$ cat config.mk
export PLATFORM = asap7
export DESIGN_NAME = register_bist
export DESIGN_NICKNAME = d
export VERILOG_FILES = /design/src/rtl/register_bist.sv
export SDC_FILE = /design/constraint.sdc
export NUM_CORES = 1
export LEC_CHECK = 0
export BUFFER_PORTS_ARGS = -buffer_cell BUFx2_ASAP7_75t_R
export CAP_MARGIN = 20
export CORE_MARGIN = 1
export CORE_UTILIZATION = 59
export CORNER = WC
export CTS_CLUSTER_DIAMETER = 20
export DETAILED_ROUTE_END_ITERATION = 12
export PLACE_DENSITY = 0.85
export SLEW_MARGIN = 40
export SYNTH_ARGS = -nofsm -noshare
export SYNTH_HDL_FRONTEND = slang
export SYNTH_SLANG_ARGS = --single-unit
$ cat constraint.sdc
# times in ps, capacitances in fF
create_clock -name clk -period 570 [get_ports clk]
set_input_delay 114 -clock clk [delete_from_list [all_inputs] [get_ports clk]]
set_output_delay 114 -clock clk [all_outputs]
set_load 3 [all_outputs]
$ cat src/rtl/register_bist.sv
// ---------------------------------------------------------------------------
// register_bist
//
// A 4-bit storage register with a built-in self-test engine. In functional
// mode the register simply captures d_in on every clock edge. While bist_on
// is high, the engine walks an 8-entry pattern table. For each pattern it
// writes the pattern into the register, then reads it back and compares.
// Any mismatch sets a sticky fail flag. After the last pattern the result is
// published on pass and bist_done, and both are held until the next run
// starts or reset is asserted.
//
// inj_sa0 is a test-only hook. Each set bit forces the matching register
// bit to 0 on every load, so the self-test can be shown to catch a
// stuck-at-0 fault. Tie it to zero in normal use.
//
// Ports:
//   clk        in   1  rising-edge clock for all state
//   rst_n      in   1  asynchronous, active-low reset
//   d_in       in   4  functional write data
//   bist_on    in   1  1 = run/hold self-test, 0 = functional mode
//   inj_sa0    in   4  stuck-at-0 fault injection mask
//   d_out      out  4  current register contents (registered)
//   pass       out  1  last completed self-test found no mismatch
//   bist_done  out  1  a self-test has completed, pass is valid
// ---------------------------------------------------------------------------
module register_bist (
  input  logic       clk,
  input  logic       rst_n,
  input  logic [3:0] d_in,
  input  logic       bist_on,
  input  logic [3:0] inj_sa0,
  output logic [3:0] d_out,
  output logic       pass,
  output logic       bist_done
);

  // Self-test sequencer states. Each pattern takes one WRITE edge and one
  // CHECK edge. With the single IDLE start edge, a full run is 1 + 8*2 = 17
  // edges long.
  typedef enum logic [1:0] {
    IDLE  = 2'd0,
    WRITE = 2'd1,
    CHECK = 2'd2,
    DONE  = 2'd3
  } bistState_t;

  bistState_t r_state;
  logic [2:0] r_idx;
  logic       r_failSticky;
  logic [3:0] r_data;
  logic       r_pass;
  logic       r_done;

  bistState_t w_stateNext;
  logic [2:0] w_idxNext;
  logic       w_failNext;
  logic       w_loadEn;
  logic [3:0] w_loadData;
  logic [3:0] w_dataNext;
  logic       w_passNext;
  logic       w_doneNext;
  logic [3:0] w_pattern;
  logic       w_mismatch;

  // Pattern table. It starts with all-zeros and all-ones, then two
  // checkerboards, then a walking one. Together these exercise every bit in
  // both polarities and catch adjacent-bit coupling.
  function automatic logic [3:0] patternAt(input logic [2:0] idx);
    logic [3:0] pat;
    case (idx)
      3'd0:    pat = 4'h0;
      3'd1:    pat = 4'hF;
      3'd2:    pat = 4'h5;
      3'd3:    pat = 4'hA;
      3'd4:    pat = 4'h1;
      3'd5:    pat = 4'h2;
      3'd6:    pat = 4'h4;
      default: pat = 4'h8;
    endcase
    return pat;
  endfunction

  // The current pattern and the read-back comparison are shared by the
  // WRITE state (which loads the pattern) and the CHECK state (which
  // compares the register against it).
  always_comb begin
    w_pattern  = patternAt(r_idx);
    w_mismatch = (r_data != w_pattern);
  end

  // Next-state and next-value logic for the sequencer and the register.
  // Every target starts at "hold", and each branch overrides only what it
  // changes.
  //
  // Dropping bist_on always wins. It forces a functional load and a return
  // to IDLE. If a run was in progress, the partial result is discarded.
  // If the run had finished, pass and bist_done are kept so software can
  // read them after leaving test mode.
  always_comb begin
    w_stateNext = r_state;
    w_idxNext   = r_idx;
    w_failNext  = r_failSticky;
    w_loadEn    = 1'b0;
    w_loadData  = r_data;
    w_passNext  = r_pass;
    w_doneNext  = r_done;

    if (!bist_on) begin
      w_stateNext = IDLE;
      w_loadEn    = 1'b1;
      w_loadData  = d_in;
      if ((r_state == WRITE) || (r_state == CHECK)) begin
        w_passNext = 1'b0;
        w_doneNext = 1'b0;
      end
    end else begin
      case (r_state)
        IDLE: begin
          w_passNext  = 1'b0;
          w_doneNext  = 1'b0;
          w_failNext  = 1'b0;
          w_idxNext   = 3'd0;
          w_stateNext = WRITE;
        end
        WRITE: begin
          w_loadEn    = 1'b1;
          w_loadData  = w_pattern;
          w_stateNext = CHECK;
        end
        CHECK: begin
          w_failNext = r_failSticky | w_mismatch;
          if (r_idx == 3'd7) begin
            w_stateNext = DONE;
            w_doneNext  = 1'b1;
            w_passNext  = ~w_failNext;
          end else begin
            w_idxNext   = r_idx + 3'd1;
            w_stateNext = WRITE;
          end
        end
        DONE: begin
          w_stateNext = DONE;
        end
        default: begin
          w_stateNext = IDLE;
        end
      endcase
    end
  end

  // The stuck-at-0 mask is applied on the load path itself. That way a
  // functional write and a pattern write see exactly the same fault.
  always_comb begin
    w_dataNext = w_loadEn ? (w_loadData & ~inj_sa0) : r_data;
  end

  // State register for the sequencer, the storage register and the result
  // flags. Reset is asynchronous, so the outputs clear as soon as rst_n
  // falls, without waiting for a clock edge.
  always_ff @(posedge clk or negedge rst_n) begin
    if (!rst_n) begin
      r_state      <= IDLE;
      r_idx        <= 3'd0;
      r_failSticky <= 1'b0;
      r_data       <= 4'h0;
      r_pass       <= 1'b0;
      r_done       <= 1'b0;
    end else begin
      r_state      <= w_stateNext;
      r_idx        <= w_idxNext;
      r_failSticky <= w_failNext;
      r_data       <= w_dataNext;
      r_pass       <= w_passNext;
      r_done       <= w_doneNext;
    end
  end

  // All outputs come straight from flops.
  assign d_out     = r_data;
  assign pass      = r_pass;
  assign bist_done = r_done;

endmodule

### After elaboration in Yosys (flattened, before gate mapping)

Cells that the tools add are included.

| storage, ports and cells | value |
|---|---|
| register bits | 12 |

| cells by class | value |
|---|---|
| bitwise operators | 4 |
| $add $sub $neg | 1 |
| equality and inequality tests | 14 |
| muxes and demuxes | 18 |
| reductions and logical operators | 8 |

Operators by type and width:

| operator | number |
|---|---|
| 4-bit case mux with 7 select lines | 1 |
| 3-bit equality test, second input constant | 4 |
| 4-bit two-way mux | 2 |
| 2-bit case mux with 4 select lines | 1 |
| 1-bit two-way mux | 7 |
| 3-bit by 2-bit equality test with 1-bit output, second input constant | 2 |
| 1-bit case mux with 2 select lines | 3 |
| 3-bit case mux with 2 select lines | 1 |
| 3-bit AND reduction | 2 |
| 4-bit bitwise AND | 1 |
| 2-bit equality test, second input constant | 2 |
| 2-bit two-way mux | 2 |
| 4-bit inequality test | 1 |
| 4-bit NOT | 1 |
| 2-bit nonzero test | 2 |
| 3-bit by 1-bit adder with 3-bit output, second input constant | 1 |
| 3-bit by 1-bit equality test with 1-bit output, second input constant | 1 |
| 3-bit zero test | 1 |
| 3-bit two-way mux | 1 |
| 3-bit by 1-bit inequality test with 1-bit output, second input constant | 1 |
| 3-bit by 2-bit inequality test with 1-bit output, second input constant | 1 |
| 2-bit by 1-bit equality test with 1-bit output, second input constant | 1 |
| 2-bit zero test | 1 |
| 2-bit inequality test, second input constant | 1 |
| 4 further kinds | 4 |

### Longest topological paths before layout

Gate-level depths: netlist of run 1.

| depth | value |
|---|---|
| depth after elaboration | 8 |
| gate-level depth with buffers | 6 |
| gate-level depth less buffers | 5 |

### Least setup slack after synthesis of run 1

Ideal clock, no wire load.

| timing | value |
|---|---|
| path kind | flip-flop to flip-flop |
| from | register r_idx[0] |
| to | register r_pass, in the netlist pass |
| arrival | 330.2 ps |
| path buffers | 1 |
| clock period less this slack | 364.6 ps |
| slack | 205.4 ps |
| cell stages (with the launch flop) | 7 |
| data required time | 535.6 ps |
| cell sequence | DFFASRHQNx1 > BUFx6f > OR3x2 > OA21x2 > NOR2x1 > OA21x2 > AO31x2 |

| between the ends | value |
|---|---|
| word-level cells in the longest chain between the ends | 8 |
| elaborated cells on any way between the ends | 17 |
| those cells by class | 9 x eq/ne; 4 x mux; 2 x bitwise; 2 x reduce/logical |

RTL lines:

| what | line | text |
|---|---|---|
| start, declared | 48 | `logic [2:0] r_idx;` |
| start signal, assigned | 170 | `r_idx <= w_idxNext;` |
| 3-bit equality test, or another cell as far along | 70 | `case (idx)` |
| 4-bit case mux with 7 select lines | 70 |  |
| 4-bit inequality test | 88 | `w_mismatch = (r_data != w_pattern);` |
| 1-bit bitwise OR | 131 | `w_failNext = r_failSticky \| w_mismatch;` |
| 1-bit NOT | 135 | `w_passNext = ~w_failNext;` |
| 1-bit two-way mux | 132 | `if (r_idx == 3'd7) begin` |
| 1-bit case mux with 2 select lines | 117 | `case (r_state)` |
| 1-bit two-way mux | 108 | `if (!bist_on) begin` |
| end signal, assigned | 173 | `r_pass <= w_passNext;` |
| end, declared | 51 | `logic r_pass;` |

Parallel ways exist; a longest one is shown, timed or not. The select of a mux whose other input is x is not followed.
A chain may end at the register's enable or synchronous reset.

### Worst setup path in the final report of run 1

| timing | value |
|---|---|
| from | register r_idx[0] |
| to | register r_failSticky |

| between the ends | value |
|---|---|
| word-level cells in the longest chain between the ends | 5 |
| elaborated cells on any way between the ends | 11 |
| those cells by class | 7 x eq/ne; 2 x mux; 1 x bitwise; 1 x reduce/logical |

RTL lines:

| what | line | text |
|---|---|---|
| 3-bit equality test, or another cell as far along | 70 |  |
| 4-bit case mux with 7 select lines (*) | 70 |  |
| 4-bit inequality test (*) | 88 |  |
| 1-bit bitwise OR (*) | 131 |  |
| 1-bit case mux with 2 select lines (*) | 117 |  |
| end signal, assigned | 171 | `r_failSticky <= w_failNext;` |
| end, declared | 49 | `logic r_failSticky;` |

Every way passes the cells marked *; elsewhere a longest branch is shown, timed or not.

==> results of run 1 <==
[synthesized netlist by cell type (all sizes together) (2+ instances only)]
library cell  instances  area [µm²]
AO21                  6       0.525
AND3                  5       0.437
AOI22                 2       0.292
OR2                   3       0.292
OA21                  3       0.306
OR3                   5       0.452
DFFASRHQN            12        4.55
AO32                  2       0.233
AND2                  3       0.262
AO22                  3       0.394
INV                  17       0.758
AND4                  3       0.335
BUF                   5       0.554
NAND2                 4       0.350
NOR2                  4       0.350
OAI22                 2       0.292
OA211                 3       0.350
[flip-flops by register name (all words and copies together), names as in the netlist]
register,count
d_out,4
r_failSticky,1
r_state,2
r_idx,3
pass,1
bist_done,1
[kinds of logic (layout without fill, tap and decap cells)]
logic type,Yosys count,count (layout)
AO/OA/AOI/OAI,26,26
XOR/XNOR,1,1
buffers and inverters,22,36
flip-flops,12,12
other,1,12
AND/OR/NAND/NOR,29,29
[final timing paths]
check	start	end	slack (ps)	cells after the start
min in group clk	inj_sa0[1]	d_out[1]	60	2
hold reg to reg	bist_done	bist_done	82	1
hold / removal	rst_n	d_out[3]	53	1
setup / recovery	r_idx[0]	r_failSticky	146	5
max in group asynchronous	rst_n	d_out[2]	490	1
setup reg to reg	r_idx[0]	r_failSticky	146	5
[worst max-delay path, delay by kind of cell, from the launching register on]
kind,cells,cell delay [ps]
AND/OR/NAND/NOR,2,91
flip-flops,1,148
buffers and inverters,1,62
AO/OA/AOI/OAI,2,95
[metrics by stage]
step / cell area, µm² / setup slack [ps] / total power, mW / utilization, %
floorplan: 12.5 / 205 / 0.0315 / -
global placement: 14.0 / 159 / 0.0336 / 72.4
detailed placement: 14.0 / 149 / 0.0338 / 72.4
finish: 14.2 / 146 / 0.0438 / 73.6
CTS: 14.2 / 149 / 0.0438 / 73.6
global route: 14.2 / 129 / 0.0456 / 73.6
[placed cells by master, fill, tap and decap left out, types with 4 or more instances in the layout]
cell         netlist  final
BUFx2              2     19
NOR2x1             4      4
NAND2x1            4      4
DFFASRHQNx1       12     12
AND3x1             5      5
OR3x1              4      4
TIEHIx1            1     12
AO21x1             6      6
INVx1             16     16
[routing by layer]
layer / share of wire (%) / vias to the layer above / track usage, %
M2: 33 / 470 / 14.4
M3: 48 / 77 / 12.8
M1: - / 353 / -
M6: 0 / 0 / 0
M5: 4.9 / 0 / 3.38
M4: 13 / 13 / 2.70
M7: 0 / - / 0
[area by class of cell]
type,instances,area [µm²]
inverter,17,0.758
timing repair buffer,16,1.17
clock buffer,3,0.219
fill,100,5.12
tie,12,0.525
sequential,12,4.55
tap,32,0.933
multi-input combinational,56,6.09
[power by group through the flow]
stage	logic (mW)	clock network, mW	registers, mW
6_report	0.0149	0.0102	0.0186
5_1_grt	0.0157	0.0111	0.0188
4_1_cts	0.0149	0.0103	0.0186
3_5_place_dp	0.0148	0	0.0189
3_3_place_gp	0.0147	0	0.0188
2_1_floorplan	0.0142	0	0.0173
==> results.toml, run 1 <==
[floorplan]
coreArea_um2 = 19.4
dieArea_um2 = 42.4
num_rows = 16
dieWidth_um = 6.51
dieHeight_um = 6.51
initial_core_util_pct = 62.0
io_pins = 17

[synth]
synth_compound_area_share_pct = 27.0
syn_area_per_cell_um2 = 0.132
synth_xor_xnor_area_share_pct = 1.34
yosys_warnings = 1
synth_comb_area_leader = "compound AO/OA/AOI/OAI gates"
yosysSeqAreaShare_pct = 37.9
synthDistinctLibCells = 32
synth-adder-area-share_pct = 0
async_reset_ff_share_pct = 100
synthSimpleGateAreaFrac_pct = 22.5
ys_ff_latch = 12
ys.flop_type = "DFFASRHQNx1"
syn_inst = 91
synth_area_um2 = 12.0

[global_route]
grt_pass1_vias = 856
grtUsageTotal_pct = 6.74
grt_max_degree = 14
gr-total-overflow = 0
grt_pass1_wl_um = 360

[final_layout]
drive_above_1_share_pct = 31.9
n_antenna_cell = 0
fin_nets = 129
final_cells = 148
area_growth_pct = 18.7

[clock_network]
cts_resized = 0
clk_latency_ps = 60
root_buffer = "BUFx2"
cts.sinks = 12
hold_buffers = 0
post-cts-setup-buffer-count = 0
cts_tree = "done"
cts_buffers = 3
cts_max_path_buffers = 2
cts_max_level = 1
clkTransAtPathRegs_ps = 33

[placement]
hpwlAfterDp_um = 163
dp.cells = 145
place.gp.congestion = 0.515
io_buffers = 16

[drt]
drt_iter0_drc = 6
dr.pass1.iters = 4
wirelength_um = 203
wl_m4_um = 27
vias = 913
drc = 0
wl_m3_um = 98
m2Wirelength_um = 67
wire_per_inst_um = 1.37
vias_per_cell = 6.17
final_antenna_net_count = 0

[critical_path]
cp_data_required_time_ps = 601
worstSetupPathType = "register to register"
crit_chain = "INVx1 > OA211x2 > OR4x1 > AND2x2 > AOI221x1"
critPathLaunchType = "register"
worstSetupEndpointType = "register"
crit_fanout = 12
crit_slowest_cell = "DFFASRHQNx1"
critPathArrivalTime_ps = 455
slowest_delay_ps = 148

[power]
pwr-share-clk_pct = 23.4
switching_power_mw = 0.0164
leakagePower_nw = 133
powerDensity_mw_per_mm2 = 3070
cellInternalPower_mw = 0.0272
p_seq_share_pct = 42.6
vdd_drop_max_mv = 1.14
power_switching_share_pct = 37.5
power_frac_comb_pct = 34.1

[worst_hold_path]
hp-class = "input port to async pin"

[timing]
finalCritPeriodShare_pct = 74.4
hold_viol_final = 0
grt_setup_unrepaired = "no"
fin_worst_skew_ps = 4.26
tns_ps = 0
tightest_slew_ps = 159
period_minus_slack_ps = 424
max_slew_margin_pct = 50.2
timing.fmax_ghz = 2.36
finalMaxSlewViolations = 0
hold_slack_ps = 52.9
setup_viol = 0

[outcome]
outcome = "completed"

[job]
max_cap_viol_count = 0
Note: power is estimated with default switching activity, not from simulation.
==> run 2: changes to the inputs <==
- ABC_AREA: default -> 1
- CORE_UTILIZATION: 59 -> 50
- PLACE_DENSITY: 0.85 -> 0.76
- clock period: 570 -> 388 ps (I/O delays scaled with it)
==> run 2 against run 1 <==
Against the previous run: sequential power grew 24%; maximum frequency rose by 15%; flip-flop and latch count stayed put; combinational power increased by 73%; die area up 18%; clock-buffer cell count grew 1; largest cell class unchanged; power increased by 63%; area after synthesis grew 6.6%; critical endpoint unchanged; first-iteration DRC count rose to 2.5 times the previous value; clock power up 120%.
==> results.toml, run 2 <==
[timing]
setup_viol = 0
period_minus_slack_ps = 368
fin_worst_skew_ps = 4.59
hold_viol_final = 0
tns_ps = 0
finalCritPeriodShare_pct = 94.8
max_slew_margin_pct = 63.1
tightest_slew_ps = 118
grt_setup_unrepaired = "no"
finalMaxSlewViolations = 0
timing.fmax_ghz = 2.72

[floorplan]
io_pins = 17
num_rows = 18
dieWidth_um = 7.06
dieHeight_um = 7.06
dieArea_um2 = 49.8
initial_core_util_pct = 52.4
coreArea_um2 = 24.4

[synth]
synth_common_cells = "INVx1, DFFASRHQNx1, OAI21x1"
yosysTopAreaCell = "DFFASRHQNx1"
async_reset_ff_share_pct = 100
yosysSeqAreaShare_pct = 35.6
yosys_warnings = 1
yosys.area.top_type_share_pct = 35.6
synth_most_common_cell = "INVx1"
synth_area_um2 = 12.8
syn_inst = 98
syn_area_per_cell_um2 = 0.130
ys.flop_type = "DFFASRHQNx1"
ys_ff_latch = 12
synthDistinctLibCells = 24
synth.area.top_cells = "DFFASRHQNx1, INVx1, OAI21x1, AOI21x1, AO21x1"

[final_layout]
final_common_cell = "BUFx2"
layout_common_cells = "BUFx2, INVx1, DFFASRHQNx1, TIEHIx1, OAI21x1"
fin_area_um2 = 15.7
n_fill_cell = 149
fin_nets = 140
n_antenna_cell = 0
drive_above_1_share_pct = 28.9
area_growth_pct = 22.5
largest_reg_flops = 4
regArea_um2 = 4.55
fin_util_pct = 64.2
multi_input_area_um2 = 6.71

[drt]
final_antenna_net_count = 0
wirelength_um = 221
vias = 934
drc = 0
drt_iter0_drc = 15
wire_per_inst_um = 1.35
dr.pass1.iters = 4
vias_per_cell = 5.70

[critical_path]
r2r_end = "r_failSticky"
cp_data_required_time_ps = 421
crit_fanout = 6
worstSetupEndpointType = "register"
critPathArrivalTime_ps = 401
reg2reg_depth = 6
r2r_slack_ps = 20
timing.critical_path.from = "r_idx[0]"
critPathLaunchType = "register"
crit_end = "r_failSticky"
rr_startpoint = "r_idx[0]"
worstSetupPathType = "register to register"

[clock_network]
root_buffer = "BUFx2"
clk_latency_ps = 61
cts_buffers = 3
cts_tree = "done"
cts_resized = 0
cts.sinks = 12
clkTransAtPathRegs_ps = 36
hold_buffers = 0
cts_max_level = 1
post-cts-setup-buffer-count = 0
cts_max_path_buffers = 2

[power]
leakagePower_nw = 150
vdd_drop_max_mv = 1.79
powerDensity_mw_per_mm2 = 4560
finalPower_mw = 0.0714

[outcome]
outcome = "completed"

[global_route]
grtUsageTotal_pct = 6.03
grt_max_degree = 13
gr-total-overflow = 0
grt_pass1_vias = 872
grt_pass1_wl_um = 375

[placement]
hpwlAfterDp_um = 194
placed_cell_area_um2 = 15.3
io_buffers = 16
place.gp.congestion = 0.500

[job]
max_cap_viol_count = 0

[worst_hold_path]
hp-class = "input port to async pin"
-- run 2: changes by cell type in the layout (fill, tap and decap cells not counted), sizes merged, moves of 5 or more --
cell | previous run | this run
OAI21 | 1 | 7
XOR2 | 1 | 6
AOI21 | 1 | 6
INV | 17 | 24
OR3 | 5 | 0
-- run 2: where the power goes --
group          internal, mW  switching, mW  total (mW)
registers            0.0203        0.00271      0.0231
clock network        0.0129        0.00960      0.0225
logic                0.0113         0.0144      0.0258
-- run 2: area by class of cell --
type | instances | share of cell area [%]
clock buffer | 4 | 2.51
inverter | 24 | 7.17
multi-input combinational | 58 | 42.8
sequential | 12 | 29.1
tap | 36 | 6.70
tie | 12 | 3.35
timing repair buffer | 18 | 8.38
-- run 2: cells by family after synthesis --
logic type	Yosys count	synth area share (%)
simple gates	23	18.5
flops	12	35.6
xor+xnor	6	7.87
compound gates	29	26.1
buf+inv	27	11.6
other cells	1	0.342
-- run 2: per-layer routing --
| layer | vias up | GRT usage (%) | routed length, µm |
|---|---|---|---|
| M5 | 0 | 3.84 | 16 |
| M6 | 0 | 0 | 0 |
| M2 | 512 | 12.3 | 80 |
| M3 | 49 | 12.1 | 112 |
| M1 | 357 | - | - |
| M7 | - | 0 | 0 |
| M4 | 16 | 1.42 | 12 |
-- run 2: worst max-delay path: stages, from the launching register on --
cell and delay (ps):
DFFASRHQNx1 141, BUFx2 58, AOI21x1 31, XOR2x2 50, OAI21x1 15, NOR3x1 25, OAI21x1 20
-- run 2: worst min path at each step --
| stage | cells past startpoint | end |
|---|---|---|
| finish | 1 | r_failSticky |
| global route | 1 | r_failSticky |
| CTS | 1 | r_failSticky |
| detailed placement | 1 | bist_done |
| global placement | 1 | bist_done |
| floorplan | 0 | bist_done |
-- run 2: per-stage QoR --
stage                     hold WS [ps]  std cells  worst slack, ps
after CTS                         16.4        164             20.2
after floorplan                   49.4        109             61.8
after global placement            91.5        160             28.8
final                             15.4        164             20.1
after global routing              12.3        164             8.91
after detailed placement          91.7        160             22.6
==> run 3: changes to the inputs <==
==> constraint.sdc (replaced) <==
# times in ps, capacitances in fF
create_clock -name clk -period 388 [get_ports clk]
set_input_delay 116.4 -clock clk [delete_from_list [all_inputs] [get_ports clk]]
set_output_delay 116.4 -clock clk [all_outputs]
set_load 3 [all_outputs]
==> run 3 against run 2 <==
Against the previous run: maximum frequency is 3.3% lower; clock power is 33% lower; die area stayed put; largest power group unchanged; clock skew is 0.064 ps lower; via count is 4.0% lower; worst setup slack worse by 13 ps; non-clock buffer count is 2 higher; global-route usage is 0.074 points higher.
==> results.toml, run 3 (synthesis gave the netlist of run 2 again) <==
[timing]
max_slew_margin_pct = 62.6
finalCritPeriodShare_pct = 98.1
tns_ps = 0
tightest_slew_ps = 120
timing.fmax_ghz = 2.63
setup_viol = 0
fin_worst_skew_ps = 4.53
hold_viol_final = 0
finalMaxSlewViolations = 0
period_minus_slack_ps = 381

[critical_path]
cp_data_required_time_ps = 272
crit_buf_inv = 2
crit_slowest_cell = "DFFASRHQNx1"
worstSetupPathType = "register to output pin"
crit_chain = "INVx1 > BUFx2"
slowest_delay_ps = 112
critPathLaunchType = "register"
crit_fanout = 3
critPathTopFamily = "flip-flops"
critPathArrivalTime_ps = 264
worstSetupEndpointType = "output pin"

[final_layout]
n_fill_cell = 149
n_antenna_cell = 0
multi_input_area_um2 = 6.71
drive_above_1_share_pct = 29.5
fin_nets = 142
layout_common_cells = "BUFx2, INVx1, DFFASRHQNx1, TIEHIx1, OAI21x1"
final_common_cell = "BUFx2"
regArea_um2 = 4.55
area_growth_pct = 22.2
fin_util_pct = 64.0
largest_reg_flops = 4

[clock_network]
hold_buffers = 0
root_buffer = "BUFx2"
clkTransAtPathRegs_ps = 34
clk_latency_ps = 60
cts_buffers = 3
cts_tree = "done"
cts_max_level = 1
cts_max_path_buffers = 2
cts.sinks = 12

[drt]
drc = 0
vias = 897
wirelength_um = 225
final_antenna_net_count = 0
vias_per_cell = 5.44
wire_per_inst_um = 1.36
dr.pass1.iters = 3
drt_iter0_drc = 20

[placement]
io_buffers = 16
hpwlAfterDp_um = 196
place.gp.congestion = 0.480

[outcome]
outcome = "completed"

[global_route]
grt_pass1_wl_um = 377
gr-total-overflow = 0
grt_max_degree = 13
grtUsageTotal_pct = 6.11
grt_pass1_vias = 914

[power]
vdd_drop_max_mv = 1.84
finalPower_mw = 0.0644
powerDensity_mw_per_mm2 = 4120
leakagePower_nw = 149

[floorplan]
initial_core_util_pct = 52.4
dieHeight_um = 7.06
dieArea_um2 = 49.8
io_pins = 17
dieWidth_um = 7.06
coreArea_um2 = 24.4
num_rows = 18

[job]
max_cap_viol_count = 0

[worst_hold_path]
hp-class = "input port to async pin"
run 3: changes by cell type in the layout (fill, tap and decap cells not counted):
cell	previous run	this run
BUFx8	1	0
BUFx2	21	23
run 3: area by class of cell:
class	count	share of cell area, %
sequential	12	29.1
inverter	24	7.18
clock buffer	3	1.40
tap	36	6.72
multi-input combinational	58	42.9
timing repair buffer	20	9.33
tie	12	3.36
run 3: repair_timing:
| action | CTS | global route |
|---|---|---|
| endpoints found under the setup margin | 0 | 1 |
| resized for setup | 0 | 0 |
| endpoints found under the hold margin | 0 | 0 |
| setup buffers | 0 | 1 |
run 3: path summary, 6_finish.rpt:
kind | from | to | slack, ps | cells after the start
worst min-delay path | rst_n | d_out[0] | 56 | 1
max in group asynchronous | rst_n | r_idx[2] | 306 | 1
worst max-delay path | d_out[2] | d_out[2] | 7 | 2
worst max register to register | r_idx[0] | pass | 21 | 6
worst min register to register | d_out[0] | d_out[0] | 99 | 1
min in group clk | d_in[0] | d_out[0] | 83 | 3
run 3: power by group:
group          switching [mW]  internal [mW]
clock                 0.00889        0.00620
sequential            0.00245         0.0204
combinational          0.0148         0.0115
run 3: routing by layer:
metal  track usage, %  vias up  wire length (µm)
M5               3.24        0                14
M7                  0        -                 0
M3               12.8       44               117
M4               2.09       16                15
M6                  0        0                 0
M1                  -      359                 -
M2               11.7      478                77
run 3: metrics by stage:
step,cells,setup slack [ps],hold WS [ps],cell area [µm²]
finish,165,7.49,55.6,15.6
global route,165,-2.03,54.4,15.6
CTS,164,3.83,56.6,15.6
detailed placement,161,19.1,99.6,15.3
global placement,161,21.4,100,15.3
floorplan,109,61.8,88.2,13.3
